## src/rtl/retospect_lif_core.sv

```systemverilog
// Leaky integrate-and-fire core for one neuron tile: integrates four weighted
// spike lines into a membrane potential, fires at threshold, then goes refractory.
module retospect_lif_core #(
    parameter int WEIGHT_W = 3,
    parameter int POT_W    = 6,
    parameter int REFRACT  = 2
) (
    input  logic                clk,
    input  logic                rst_n,
    input  logic                reset_nn,
    input  logic                run_en,
    input  logic [WEIGHT_W-1:0] w1,
    input  logic [WEIGHT_W-1:0] w2,
    input  logic [WEIGHT_W-1:0] w3,
    input  logic [WEIGHT_W-1:0] w4,
    input  logic [3:0]          u_t,
    input  logic [2:0]          decay_sel,
    input  logic [7:0]          clockbus,
    input  logic [3:0]          spike_in,
    output logic                spike_out,
    output logic [POT_W-1:0]    potential,
    output logic                refractory,
    output logic [7:0]          spike_count
);

    typedef enum logic {INTEGRATE = 1'b0, REFRACTORY = 1'b1} state_t;

    localparam int              SUM_W     = POT_W + 2;
    localparam logic [3:0]      REFRACT_C = 4'(REFRACT);
    localparam logic [POT_W-1:0] POT_MAX  = {POT_W{1'b1}};

    function automatic logic signed [SUM_W-1:0] sext_w(input logic [WEIGHT_W-1:0] w);
        return {{(SUM_W-WEIGHT_W){w[WEIGHT_W-1]}}, w};
    endfunction

    state_t             state_r, state_nxt_s;
    logic [3:0]         rcnt_r, rcnt_nxt_s;
    logic [POT_W-1:0]   pot_r, pot_nxt_s;
    logic               spike_r, spike_nxt_s;
    logic [7:0]         cnt_r, cnt_nxt_s;

    logic signed [SUM_W-1:0] sum_s;
    logic signed [SUM_W-1:0] raw_s;
    logic [POT_W-1:0]        clamp_s;
    logic                    dec_s;
    logic                    fire_s;

    // Weighted spike sum, leak, saturating clamp and threshold test.
    always_comb begin
        dec_s = clockbus[decay_sel];
        sum_s = (spike_in[0] ? sext_w(w1) : {SUM_W{1'b0}})
              + (spike_in[1] ? sext_w(w2) : {SUM_W{1'b0}})
              + (spike_in[2] ? sext_w(w3) : {SUM_W{1'b0}})
              + (spike_in[3] ? sext_w(w4) : {SUM_W{1'b0}});
        raw_s = $signed({2'b00, pot_r}) - $signed({{(SUM_W-1){1'b0}}, dec_s}) + sum_s;
        if (raw_s[SUM_W-1]) begin
            clamp_s = {POT_W{1'b0}};
        end else if (raw_s > $signed({2'b00, POT_MAX})) begin
            clamp_s = POT_MAX;
        end else begin
            clamp_s = raw_s[POT_W-1:0];
        end
        fire_s = (clamp_s >= {{(POT_W-4){1'b0}}, u_t});
    end

    // Next-state logic: network reset, freeze, integrate or count down refractory.
    always_comb begin
        state_nxt_s = state_r;
        rcnt_nxt_s  = rcnt_r;
        pot_nxt_s   = pot_r;
        cnt_nxt_s   = cnt_r;
        spike_nxt_s = 1'b0;
        if (reset_nn) begin
            state_nxt_s = INTEGRATE;
            rcnt_nxt_s  = 4'd0;
            pot_nxt_s   = {POT_W{1'b0}};
            cnt_nxt_s   = 8'd0;
        end else if (!run_en) begin
            spike_nxt_s = 1'b0;
        end else begin
            case (state_r)
                INTEGRATE: begin
                    if (fire_s) begin
                        pot_nxt_s   = {POT_W{1'b0}};
                        spike_nxt_s = 1'b1;
                        cnt_nxt_s   = (cnt_r == 8'hFF) ? cnt_r : cnt_r + 8'd1;
                        if (REFRACT_C != 4'd0) begin
                            state_nxt_s = REFRACTORY;
                            rcnt_nxt_s  = REFRACT_C;
                        end else begin
                            state_nxt_s = INTEGRATE;
                        end
                    end else begin
                        pot_nxt_s = clamp_s;
                    end
                end
                REFRACTORY: begin
                    pot_nxt_s  = {POT_W{1'b0}};
                    rcnt_nxt_s = rcnt_r - 4'd1;
                    if (rcnt_r == 4'd1) begin
                        state_nxt_s = INTEGRATE;
                    end else begin
                        state_nxt_s = REFRACTORY;
                    end
                end
                default: begin
                    state_nxt_s = INTEGRATE;
                    rcnt_nxt_s  = 4'd0;
                    pot_nxt_s   = {POT_W{1'b0}};
                end
            endcase
        end
    end

    // State and output registers.
    always_ff @(posedge clk or negedge rst_n) begin
        if (!rst_n) begin
            state_r <= INTEGRATE;
            rcnt_r  <= 4'd0;
            pot_r   <= {POT_W{1'b0}};
            spike_r <= 1'b0;
            cnt_r   <= 8'd0;
        end else begin
            state_r <= state_nxt_s;
            rcnt_r  <= rcnt_nxt_s;
            pot_r   <= pot_nxt_s;
            spike_r <= spike_nxt_s;
            cnt_r   <= cnt_nxt_s;
        end
    end

    assign spike_out   = spike_r;
    assign potential   = pot_r;
    assign refractory  = (state_r == REFRACTORY);
    assign spike_count = cnt_r;

endmodule

```

## config.mk

```make
export PLATFORM = ihp-sg13g2
export DESIGN_NAME = retospect_lif_core
export DESIGN_NICKNAME = d
export VERILOG_FILES = /design/src/rtl/retospect_lif_core.sv
export SDC_FILE = /design/constraint.sdc
export NUM_CORES = 1
export LEC_CHECK = 0
export BUFFER_PORTS_ARGS = -buffer_cell sg13g2_buf_4
export CAP_MARGIN = 20
export CORE_MARGIN = 35
export CORE_UTILIZATION = 25
export DETAILED_ROUTE_END_ITERATION = 12
export GPL_ROUTABILITY_DRIVEN = 0
export PLACE_DENSITY = 0.41
export SLEW_MARGIN = 40
export SYNTH_ARGS = -nofsm -noshare
export SYNTH_HDL_FRONTEND = slang
export SYNTH_SLANG_ARGS = --single-unit
```

## constraint.sdc

```tcl
create_clock -name clk -period 3.8 [get_ports clk]
set_input_delay 0.76 -clock clk [delete_from_list [all_inputs] [get_ports clk]]
set_output_delay 0.76 -clock clk [all_outputs]
set_load 0.02 [all_outputs]
```

; ---- Word level (Yosys, flattened, before mapping)
; Index checks and enable logic that the tools add are counted.
[word_totals]
elab_cells = 54
register_bits = 20
output_inout_bits = 16
latch_bits = 0
input_bits = 35
ram_bits = 0
mem_bits_ro = 0
mem_count = 0
[classes]
add_sub_neg = 7
n_lt_le_gt_ge = 3
mux = 29
shift = 0
reduce_logical = 4
multipliers = 0
n_bitwise = 1
n_div = 0
eq_ne = 5
[op_table]
columns = operator, n
row1 = 2-to-1 mux 8 bit, 9
row2 = 2-to-1 mux 6 bit, 5
row3 = adder 8 bit, 3
row4 = 2-to-1 mux 4 bit, 3
row5 = case mux 6 bit (2 select lines), 1
row6 = adder 7 x 8 -> 8 bit, 1
row7 = adder 8 x 1 -> 8 bit (second input constant), 1
row8 = equality test 8 bit (second input constant), 1
row9 = > comparator 8 x 7 -> 1 bit (second input constant), 1
row10 = 2-to-1 mux 1 bit, 8
row11 = case mux 4 bit (2 select lines), 1
row12 = subtractor 6 x 1 -> 7 bit, 1
row13 = >= comparator 6 x 4 -> 1 bit, 1
row14 = equality test 4 x 1 -> 1 bit (second input constant), 1
row15 = less-than comparator 3 x 4 -> 1 bit (second input constant), 1
row16 = inequality test 2 bit (second input constant), 2
row17 = AND reduction 4 bit, 1
row18 = nonzero test 2 bit, 2
row19 = subtractor 4 x 1 -> 4 bit (second input constant), 1
row20 = binary-select mux 1 bit (select 3 bit), 1
row21 = inequality test 3 bit (second input constant), 1
row22 = case mux 1 bit (2 select lines), 1
row23 = AND reduction 2 bit, 1
row24 = NOT 1 bit, 1

; ---- Depth between registers and ports, before layout
; Gate-level depths: netlist of run 1.
[depth]
ltp_word = 13
depth_mapped = 16
ltp_nobuf = 13

; ---- Worst setup path before layout of run 1
; OpenSTA, ideal clock, no wires.
[synth_path]
path_type = input to register
startpoint = input port spike_in[2]
endpoint = register cnt_r[5] (netlist: spike_count[5])
path_buffers = 3
stages = 16
setup_slack_ns = 0.725
required_ns = 3.682
t_arrival_ns = 2.957
setup_time_ns = 0.118
path_cell_list = buf_8 nand4_1 a21oi_2 xor2_1 xnor2_1 a21oi_1 or4_1 buf_4 or3_1 a221oi_1 or4_1 nand4_1 o21ai_1 buf_8 nand3_1 mux2_1
[synth_via]
elab_chain_cells = 10
[synth_lines]
columns = item, line_no
row1 = "start, declared", 19  ; input logic [3:0] spike_in,
row2 = 2-to-1 mux 8 bit (*), 53  ; + (spike_in[2] ? sext_w(w3) : {SUM_W{1'b0}})
row3 = adder 8 bit (*), 53
row4 = adder 8 bit (*), 54  ; + (spike_in[3] ? sext_w(w4) : {SUM_W{1'b0}});
row5 = adder 7 x 8 -> 8 bit (*), 55  ; raw_s = $signed({2'b00, pot_r}) - $signed({{(SUM_W-1){1'b0}}, dec_s}) + sum_s;
row6 = > comparator 8 x 7 -> 1 bit, 58  ; end else if (raw_s > $signed({2'b00, POT_MAX})) begin
row7 = 2-to-1 mux 6 bit, 58
row8 = 2-to-1 mux 6 bit (*), 56  ; if (raw_s[SUM_W-1]) begin
row9 = >= comparator 6 x 4 -> 1 bit (*), 63  ; fire_s = (clamp_s >= {{(POT_W-4){1'b0}}, u_t});
row10 = nonzero test 2 bit (no source line) (*), -
row11 = AND reduction 4 bit (no source line) (*), -
row12 = "end signal, assigned", 128  ; cnt_r <= cnt_nxt_s;
row13 = "end, declared", 40  ; logic [7:0] cnt_r, cnt_nxt_s;
; Every way passes the cells marked *; elsewhere a longest branch is shown, timed or not.
; A chain may end at the register's enable or synchronous reset.

; ---- Worst setup path after layout of run 1
[layout_path]
startpoint = input port spike_in[2]
endpoint = register cnt_r[4] (netlist: spike_count[4])
; Same word-level chain as after synthesis.

==> results.txt, run 1 <==
----------------------------------------------------
[Critical path]
  CP Capture Type ... flip-flop
  Data required time at the worst endpoint ... 3.87 ns
  Timing endpoint of the critical path ... spike_count[4]$_DFFE_PN0P_
  R2R cell count ... 12
  Path type of the worst setup path ... in2reg
  Launch instance of the worst register-to-register path ... potential[0]$_DFFE_PN0P_
  Register-to-register setup slack ... 1.44 ns
  Startpoint of the most critical setup path ... spike_in[2]
  Reg-to-reg endpoint ... spike_count[4]$_DFFE_PN0P_
  Startpoint type of the worst setup path ... primary input
  Arrival time at the worst endpoint ... about 3.3 ns
  Critical Path Fanout Max ... 7

[Floorplan]
  Die area ... ~0.036 mm²
  Top-Level Pins ... 51
  Die outline width ... around 190 µm
  Die H ... approximately 190 µm
  Initial Util ... 0.263
  Floorplan Core Area ... 0.0134 mm²
  Site row count ... 30
  Tapcell Cnt ... 0

[Clock tree]
  Max clock buf depth ... 2
  Worst-skew pair later-pin latency ... ~0.19 ns
  # Post-CTS Setup Buffers ... 0
  Clock root buffer ... buf_4
  CTS H-tree lvls ... 2
  Resized cells post-CTS ... 0
  Clock-pin slew on the worst setup and hold paths ... about 0.04 ns
  TritonCTS sink count ... 18
  Number of buffers added by the clock tree synthesis step ... 5
  Clock tree from TritonCTS ... done
  Quantity of hold-fixing buffers added after cts ... 0

[Logic synthesis]
  Average size of a mapped cell ... 12.6 µm²
  Synthesized netlist cell count ... 280
  Yosys top cell area share ... 0.249
  Warnings from Yosys ... 1
  Post-synthesis cell area ... about 0.0035 mm²
  Area fraction in and, or, nand and nor cells after synthesis ... 0.334
  Synth cell count leaders ... 30 x nand2_1, 28 x o21ai_1, 23 x nor2_1
  Xor/xnor share of the synthesized area ... 0.0984
  Most used flip-flop cell after synthesis ... dfrbpq_1
  Portion of netlist area occupied by mux cells ... 0.0620
  Most repeated cell in the gate-level netlist after synthesis ... nand2_1
  Complex-gate fraction of the synthesized area ... 0.201
  Most area-consuming cells after synthesis ... dfrbpq_1 25%, o21ai_1 7.2%, xnor2_1 7.0%
  Post-synthesis cell type with the largest combined area ... dfrbpq_1
  Library cells used by synthesis ... 32
  Seq cells post-synth ... 18
  Dominant combinational cell family by area after synthesis ... simple AND/OR/NAND/NOR gates
  Sequential element share of the synthesized area ... 0.249

[STA]
  Final-report hold violation count ... 0
  Actual slew at the worst max-slew pin ... ~0.43 ns
  Sum of negative setup slack ... 0 ns
  Unrepaired setup endpoints after global routing ... false
  Relative slew margins ... 0.828
  Final number of max-transition violations ... 0
  Total of endpoints with negative setup slack in the final report ... 0
  Highest clock rate ... between 300 and 400 MHz
  Pins over their fanout limit ... 0
  Clock skew ... 0.00297 ns
  Fraction of the cycle the final worst path needs ... 0.851
  Fin crit period ... approximately 3.2 ns

[Global routing]
  Global routing usage summed across all routing layers ... 0.0335
  Wire length of the first global-routing pass ... around 14,000 µm
  Total congestion overflow ... 0
  Number of antenna violations at the first check in global routing ... 0
  Vias in the first global route ... ~2.2k
  Maximum number of pins on one net before global-route repair ... 9

[Drt]
  Number of nets with antenna violations after detailed routing ... 0
  Final routed wirelength across all metal layers ... 8910 µm
  Number of remaining DRC errors ... 0
  Detail-routed via count per cell ... about 6.1
  Total iterations of the first detailed-routing run ... 4
  Vias after detailed routing ... approximately 2k
  Initial detailed-routing violation count ... 48
  Routed length per instance ... 26.7 µm

[Finish]
  Area of the multi-input gates ... 0.00246 mm²
  Area growth, synth to finish ... 20.6%
  FF+latch area ... approximately 880 µm²
  Final antenna diode count ... 0
  Filler cells ... around 920
  Total non-filler cell area in the finished layout ... about 0.0043 mm²
  Count of nets after finishing ... 369
  Share of cells above drive strength 1 ... 0.168
  Count of placed standard cells in the final layout, fillers left out ... approximately 330

[Placement]
  # placed instances ... between 300 and 400
  Count of input and output buffers ... 48
  DP HPWL ... around 7600 µm
  Placed Instance Area ... 0.00419 mm²

[Power and ir drop]
  Leak Pwr ... between 500 and 600 nW
  Worst voltage drop across the vdd grid ... slightly above 3 mV
  Power per cell area ... ~210 mW/mm²

[Min path]
  Worst hold path class ... reg2reg

[Run]
  Max-capacitance violation count ... 0

[Status]
  Status ... completed

----------------------------------------------------
power breakdown:
part	internal, mW	switching [mW]
Sequential	0.306	0.0275
Combinational	0.207	0.254
Clock	0.0499	0.0460
how the worst min path moves through the flow:
stage | start | end | slack [ns] | cells past startpoint
2_1_floorplan | rcnt_r[3]$_DFFE_PN0P_ | rcnt_r[3]$_DFFE_PN0P_ | 0.28 | 2
3_5_place_dp | spike_count[7]$_DFFE_PN0P_ | spike_count[7]$_DFFE_PN0P_ | 0.30 | 2
5_1_grt | spike_count[7]$_DFFE_PN0P_ | spike_count[7]$_DFFE_PN0P_ | 0.34 | 2
6_report | spike_count[7]$_DFFE_PN0P_ | spike_count[7]$_DFFE_PN0P_ | 0.31 | 2
3_3_place_gp | spike_count[7]$_DFFE_PN0P_ | spike_count[7]$_DFFE_PN0P_ | 0.29 | 2
4_1_cts | spike_count[7]$_DFFE_PN0P_ | spike_count[7]$_DFFE_PN0P_ | 0.32 | 2
placed cells by master, fill, tap and decap left out, drive strengths merged:
cell / Yosys / layout
o21ai: 28 / 28
mux4: 1 / 1
nand2: 30 / 30
or2: 4 / 4
a21oi: 18 / 18
inv: 13 / 15
nand3b: 1 / 1
nand3: 14 / 14
a22oi: 6 / 6
a221oi: 8 / 8
xor2: 7 / 7
nand4: 9 / 9
mux2: 10 / 10
nand2b: 6 / 6
nor3: 13 / 13
nor2: 23 / 23
or3: 3 / 3
buf: 11 / 62
dfrbpq: 18 / 18
or4: 2 / 2
xnor2: 17 / 17
and4: 3 / 3
a21o: 8 / 8
tielo: 1 / 2
and2: 15 / 15
nor4: 1 / 1
nor2b: 10 / 10
kinds of logic after synthesis:
| group | Yosys count |
|---|---|
| flops | 18 |
| mux | 11 |
| compound gates | 68 |
| simple gates | 134 |
| xor+xnor | 24 |
| other cells | 1 |
| buf+inv | 24 |
final cells by class:
cell class	instances	share of cell area
clock buffer	5	0.0170
clock inverter	2	0.00255
inverter	13	0.0166
multi-input combinational	237	0.576
sequential	18	0.206
tie	2	0.00340
timing repair buffer	57	0.178
metrics by stage:
stage,hold slack [ns],setup slack (ns),util,total power [mW]
3_5_place_dp,0.301,0.316,0.312,0.802
3_3_place_gp,0.289,0.386,0.312,0.806
5_1_grt,0.343,0.271,0.318,0.963
2_1_floorplan,0.282,0.725,-,0.693
4_1_cts,0.317,0.518,0.318,0.901
6_report,0.313,0.566,0.318,0.891
registers in the layout, summed over array words and instances (netlist names):
register and count:
refractory 1, potential 4, spike_count 8, rcnt_r 4, spike_out 1
critical path, cell delays in order:
cell	delay, ns
buf_4	0.08
nand4_1	0.20
o21ai_1	0.19
a21oi_1	0.14
a21o_1	0.14
o21ai_1	0.15
and2_1	0.20
mux2_1	0.20
a221oi_1	0.24
or4_1	0.17
nand4_1	0.13
o21ai_1	0.23
buf_1	0.21
nand3_1	0.12
mux2_1	0.15
metal layers:
layer,wire length (µm),up-vias,GRT usage
Metal3,4440,11,0.0606
Metal2,4440,901,0.0744
Metal4,28,0,0
Metal1,-,1111,-
Metal5,0,-,0
No activity file was read; power rests on OpenSTA's default activity.
==> run 2: changes to the inputs <==
- CORE_MARGIN: 35 -> 20
==> run 2 against run 1 <==
Effect of this change:
- register-to-register slack worse by 0.03 ns
- routed wire length is 9.1% lower
- hold slack worse by 0.0059 ns
- design area stayed put
==> results.txt, run 2 (same netlist as run 1, synthesis figures left out) <==
----------------------------------------------------
[Clock tree]
  Resized cells post-CTS ... 0
  CTS H-tree lvls ... 2
  Worst-skew pair later-pin latency ... ~0.19 ns
  Max clock buf depth ... 2
  Clock-pin slew on the worst setup and hold paths ... roughly 0.04 ns
  Number of buffers added by the clock tree synthesis step ... 5
  Quantity of hold-fixing buffers added after cts ... 0
  # Post-CTS Setup Buffers ... 0
  Clock root buffer ... buf_4
  Clock tree from TritonCTS ... done
  TritonCTS sink count ... 18

[Global routing]
  Number of antenna violations at the first check in global routing ... 0
  Global routing usage summed across all routing layers ... 0.0455
  Vias in the first global route ... between 2k and 2.5k
  Wire length of the first global-routing pass ... 13,700 µm
  Maximum number of pins on one net before global-route repair ... 9
  Total congestion overflow ... 0

[Critical path]
  Data required time at the worst endpoint ... ~3.9 ns
  Arrival time at the worst endpoint ... 3.41 ns
  Path type of the worst setup path ... in2reg
  Master of the slowest instance on the critical path ... or4_1
  CP Capture Type ... flip-flop
  Count of buffering cells on the critical path with inverters included ... 3
  Startpoint type of the worst setup path ... primary input
  Crit path cell chain ... buf_4 -> buf_1 -> nand4_1 -> a21oi_2 -> xor2_1 -> xnor2_1 -> a21oi_1 -> or4_1 -> or3_1 -> a221oi_1 -> or4_1 -> nand4_1 -> o21ai_1 -> buf_1 -> nand3_1 -> mux2_1
  Crit path max-delay family ... simple AND/OR/NAND/NOR gates
  Largest stage delay on the critical path ... 0.32 ns
  Critical Path Fanout Max ... 8

[Placement]
  Count of input and output buffers ... between 40 and 50
  Setup Slack @ Placement ... about 0.24 ns
  DP HPWL ... approximately 6800 µm

[Drt]
  Final routed wirelength across all metal layers ... 8100 µm
  Wire length on Metal4 ... 82 µm
  Vias after detailed routing ... between 2k and 2.5k
  Number of nets with antenna violations after detailed routing ... 0
  Metal3 Wirelength ... about 4100 µm
  Detail-routed via count per cell ... roughly 6.2
  Number of remaining DRC errors ... 0
  Initial detailed-routing violation count ... 85
  Wl on Metal2 ... 3890 µm
  Routed length per instance ... 24.2 µm
  Total iterations of the first detailed-routing run ... 4

[Finish]
  Share of cells above drive strength 1 ... 0.168
  Leading cell types in the layout, fill and taps excluded ... 53 x buf_4, 30 x nand2_1, 28 x o21ai_1
  Leading cell type in the layout, fill and taps excluded ... buf_4
  Flip-flop count of the largest register after layout ... 8
  Final antenna diode count ... 0
  Count of nets after finishing ... ~370
  Area growth, synth to finish ... 20.6%

[STA]
  Pins over their fanout limit ... 0
  Fraction of the cycle the final worst path needs ... 0.878
  Fin crit period ... 3.34 ns
  Unrepaired setup endpoints after global routing ... false
  Final-report hold violation count ... 0
  Highest clock rate ... about 300 MHz
  Total of endpoints with negative setup slack in the final report ... 0
  Clock skew ... roughly 0.0038 ns
  Actual slew at the worst max-slew pin ... 0.424 ns
  Final number of max-transition violations ... 0
  Sum of negative setup slack ... 0 ns
  Final setup margin ... ~0.46 ns
  Relative slew margins ... 0.831

[Min path]
  Worst hold path class ... reg2reg

[Status]
  Status ... completed

[Power and ir drop]
  Leak Pwr ... a little under 600 nW
  Power per cell area ... ~210 mW/mm²
  Worst voltage drop across the vdd grid ... ~2.0 mV
  Seq pwr share ... 0.373
  Switching power as a share of total power ... 0.369
  Share of power burned in the clock network ... 0.111
  Internal power ... ~0.56 mW
  Comb pwr share ... 0.516
  Switching power of the nets ... 0.329 mW

[Run]
  Max-capacitance violation count ... 0

[Floorplan]
  Initial Util ... 0.263
  Tapcell Cnt ... 0
  Die area ... between 0.02 and 0.03 mm²
  Die outline width ... approximately 160 µm
  Site row count ... 30
  Floorplan Core Area ... ~0.013 mm²
  Die H ... between 150 and 200 µm
  Top-Level Pins ... between 50 and 60

----------------------------------------------------
==> run 2: cell counts in the layout (fill, tap and decap cells not counted) <==
Identical to the previous run, type by type.
==> run 2: power by group through the flow <==
stage          Combinational [mW]  Clock, mW  Sequential, mW
4_1_cts                     0.466      0.101           0.334
6_report                    0.461     0.0988           0.334
3_3_place_gp                0.465          0           0.337
5_1_grt                     0.519      0.111           0.339
3_5_place_dp                0.463          0           0.338
2_1_floorplan               0.353          0           0.340
==> run 2: layout make-up <==
cell class / count / area (µm²)
Clock inverter: 2 / 10.9
Sequential cell: 18 / 882
Inverter: 13 / 70.8
Fill cell: 940 / 9170
Clock buffer: 5 / 72.6
Multi-Input combinational cell: 237 / 2460
Tie cell: 2 / 14.5
Timing Repair Buffer: 57 / 762
==> run 2: worst paths after layout <==
check,depth (start not counted),from,slack (ns),end
max reg2reg,12,potential[0]$_DFFE_PN0P_,1.41,spike_count[4]$_DFFE_PN0P_
min in group asynchronous,1,rst_n,0.77,rcnt_r[0]$_DFFE_PN0P_
max in group asynchronous,3,rst_n,2.52,potential[0]$_DFFE_PN0P_
max,16,spike_in[2],0.46,spike_count[4]$_DFFE_PN0P_
min,2,spike_count[7]$_DFFE_PN0P_,0.31,spike_count[7]$_DFFE_PN0P_
min reg2reg,2,spike_count[7]$_DFFE_PN0P_,0.31,spike_count[7]$_DFFE_PN0P_
==> run 2: worst min-delay path, cell delays in order (launching register included) <==
cell and delay, ns:
dfrbpq_1 0.20, a21oi_1 0.05, nor2_1 0.03
==> run 2: metrics by stage <==
stage          instances  hold slack (ns)  total power [mW]  utilization  instance area (µm²)
4_1_cts              334            0.311             0.901        0.318                 4270
2_1_floorplan        281            0.282             0.693            -                 3550
3_3_place_gp         327            0.302             0.802        0.312                 4190
3_5_place_dp         327            0.298             0.800        0.312                 4190
6_report             334            0.307             0.893        0.318                 4270
5_1_grt              334            0.344             0.968        0.318                 4270
==> run 2: routing by layer <==
metal / global-route usage / part of all wire / vias up
Metal3: 0.0829 / 0.51 / 21
Metal5: 0 / 0 / -
Metal2: 0.101 / 0.48 / 935
Metal1: - / - / 1110
Metal4: 0 / 0.010 / 0
==> run 3: changes to the inputs <==
- PLACE_DENSITY: 0.41 -> 0.48
==> run 3 against run 2 <==
Effect of this change:
- sequential power about the same
- register-to-register slack improved by 0.03 ns
- sequential cell count did not move
- clock power is 3.7% lower
- global-route usage shrank 0.39 points
- via count down 2.5%
- final cell count unchanged
- largest cell class unchanged
- highest routed layer is now Metal5
==> results.txt, run 3 (same netlist as run 1, synthesis figures left out) <==
----------------------------------------------------
[Power and ir drop]
  Leak Pwr ... 589 nW
  Worst voltage drop across the vdd grid ... 2.75 mV
  Power per cell area ... a little over 200 mW/mm²
  Sum of internal, switching and leakage power ... a little under 0.9 mW

[STA]
  Fraction of the cycle the final worst path needs ... 0.900
  Total of endpoints with negative setup slack in the final report ... 0
  Highest clock rate ... approximately 300 MHz
  Actual slew at the worst max-slew pin ... approximately 0.43 ns
  Unrepaired setup endpoints after global routing ... false
  Sum of negative setup slack ... 0 ns
  Relative slew margins ... 0.827
  Final-report hold violation count ... 0
  Final number of max-transition violations ... 0
  Pins over their fanout limit ... 0
  Clock skew ... 0.00472 ns
  Fin crit period ... between 3 and 4 ns

[Floorplan]
  Initial Util ... 0.263
  Die area ... roughly 0.025 mm²
  Tapcell Cnt ... 0
  Top-Level Pins ... roughly 50
  Die H ... roughly 160 µm
  Site row count ... 30
  Floorplan Core Area ... 0.0134 mm²
  Die outline width ... approximately 160 µm

[Global routing]
  Vias in the first global route ... around 2.1k
  Maximum number of pins on one net before global-route repair ... 9
  Total congestion overflow ... 0
  Global routing usage summed across all routing layers ... 0.0416
  Wire length of the first global-routing pass ... about 13,000 µm
  Number of antenna violations at the first check in global routing ... 0

[Clock tree]
  # Post-CTS Setup Buffers ... 0
  Worst-skew pair later-pin latency ... 0.19 ns
  Number of buffers added by the clock tree synthesis step ... 5
  CTS H-tree lvls ... 2
  Clock-pin slew on the worst setup and hold paths ... approximately 0.040 ns
  Quantity of hold-fixing buffers added after cts ... 0
  Resized cells post-CTS ... 0
  Max clock buf depth ... 2
  Clock root buffer ... buf_4
  TritonCTS sink count ... 18
  Clock tree from TritonCTS ... done

[Finish]
  Flip-flop count of the largest register after layout ... 8
  Count of nets after finishing ... about 370
  Leading cell type in the layout, fill and taps excluded ... buf_4
  Count of placed standard cells in the final layout, fillers left out ... roughly 330
  Leading cell types in the layout, fill and taps excluded ... 53 x buf_4, 30 x nand2_1, 28 x o21ai_1
  Share of cells above drive strength 1 ... 0.168
  Area growth, synth to finish ... 20.6%
  Final antenna diode count ... 0
  Total non-filler cell area in the finished layout ... between 0.004 and 0.005 mm²

[Placement]
  # placed instances ... 327
  Count of input and output buffers ... 48
  DP HPWL ... 6580 µm
  Placed Instance Area ... between 0.004 and 0.005 mm²

[Critical path]
  Path type of the worst setup path ... in2reg
  Arrival time at the worst endpoint ... between 3 and 4 ns
  Data required time at the worst endpoint ... between 3 and 4 ns
  Launch instance of the worst register-to-register path ... potential[0]$_DFFE_PN0P_
  CP Capture Type ... flip-flop
  Register-to-register setup slack ... ~1.4 ns
  Critical Path Fanout Max ... 7
  R2R cell count ... 12
  Startpoint type of the worst setup path ... primary input
  Reg-to-reg endpoint ... spike_count[4]$_DFFE_PN0P_

[Min path]
  Worst hold path class ... reg2reg
  Worst Hold Depth ... 2
  Beginning of the worst hold path ... spike_count[7]$_DFFE_PN0P_
  WHS Endpoint ... spike_count[7]$_DFFE_PN0P_

[Drt]
  Number of remaining DRC errors ... 0
  Routed length per instance ... 23.2 µm
  Initial detailed-routing violation count ... a little over 80
  Vias after detailed routing ... just over 2k
  Total iterations of the first detailed-routing run ... 4
  Detail-routed via count per cell ... 6.03
  Final routed wirelength across all metal layers ... slightly below 8000 µm
  Number of nets with antenna violations after detailed routing ... 0

[Status]
  Status ... completed

[Run]
  Max-capacitance violation count ... 0

----------------------------------------------------
run 3: cell counts in the layout (fill, tap and decap cells not counted):
No cell type changed its count.
run 3: where the power goes:
| group | switching, mW | internal [mW] |
|---|---|---|
| Clock | 0.0447 | 0.0499 |
| Sequential | 0.0266 | 0.306 |
| Combinational | 0.251 | 0.207 |
run 3: final cells by class:
type / count / area, µm²
Multi-Input combinational cell: 237 / 2460
Tie cell: 2 / 14.5
Fill cell: 934 / 9170
Clock buffer: 5 / 72.6
Inverter: 13 / 70.8
Timing Repair Buffer: 57 / 762
Clock inverter: 2 / 10.9
Sequential cell: 18 / 882
run 3: routing by layer:
metal,wire [µm],track usage
Metal4,60,0
Metal2,4020,0.0972
Metal5,8,0
Metal3,3650,0.0721
run 3: per-stage QoR:
stage / hold slack (ns) / setup slack [ns] / util
after global placement: 0.297 / 0.271 / 0.312
after CTS: 0.307 / 0.410 / 0.318
after global routing: 0.339 / 0.163 / 0.318
after floorplan: 0.282 / 0.725 / -
after detailed placement: 0.297 / 0.223 / 0.312
final: 0.305 / 0.380 / 0.318
run 3: worst max-delay path, stage by stage:
cell and delay (ns):
buf_4 0.07, buf_1 0.14, nand4_1 0.23, o21ai_1 0.19, a21oi_1 0.15, a21o_1 0.15, o21ai_1 0.16, and2_1 0.21
mux2_1 0.20, a221oi_1 0.26, or4_1 0.17, nand4_1 0.13, o21ai_1 0.22, buf_1 0.19, nand3_1 0.12, mux2_1 0.16
run 3: how the worst max path moves through the flow:
stage | startpoint | end | cells after the start
after floorplan | spike_in[2] | spike_count[5]$_DFFE_PN0P_ | 16
after global placement | spike_in[2] | spike_count[4]$_DFFE_PN0P_ | 16
after detailed placement | spike_in[2] | spike_count[4]$_DFFE_PN0P_ | 16
after CTS | spike_in[2] | spike_count[4]$_DFFE_PN0P_ | 16
after global routing | spike_in[2] | spike_count[4]$_DFFE_PN0P_ | 16
final | spike_in[2] | spike_count[4]$_DFFE_PN0P_ | 16
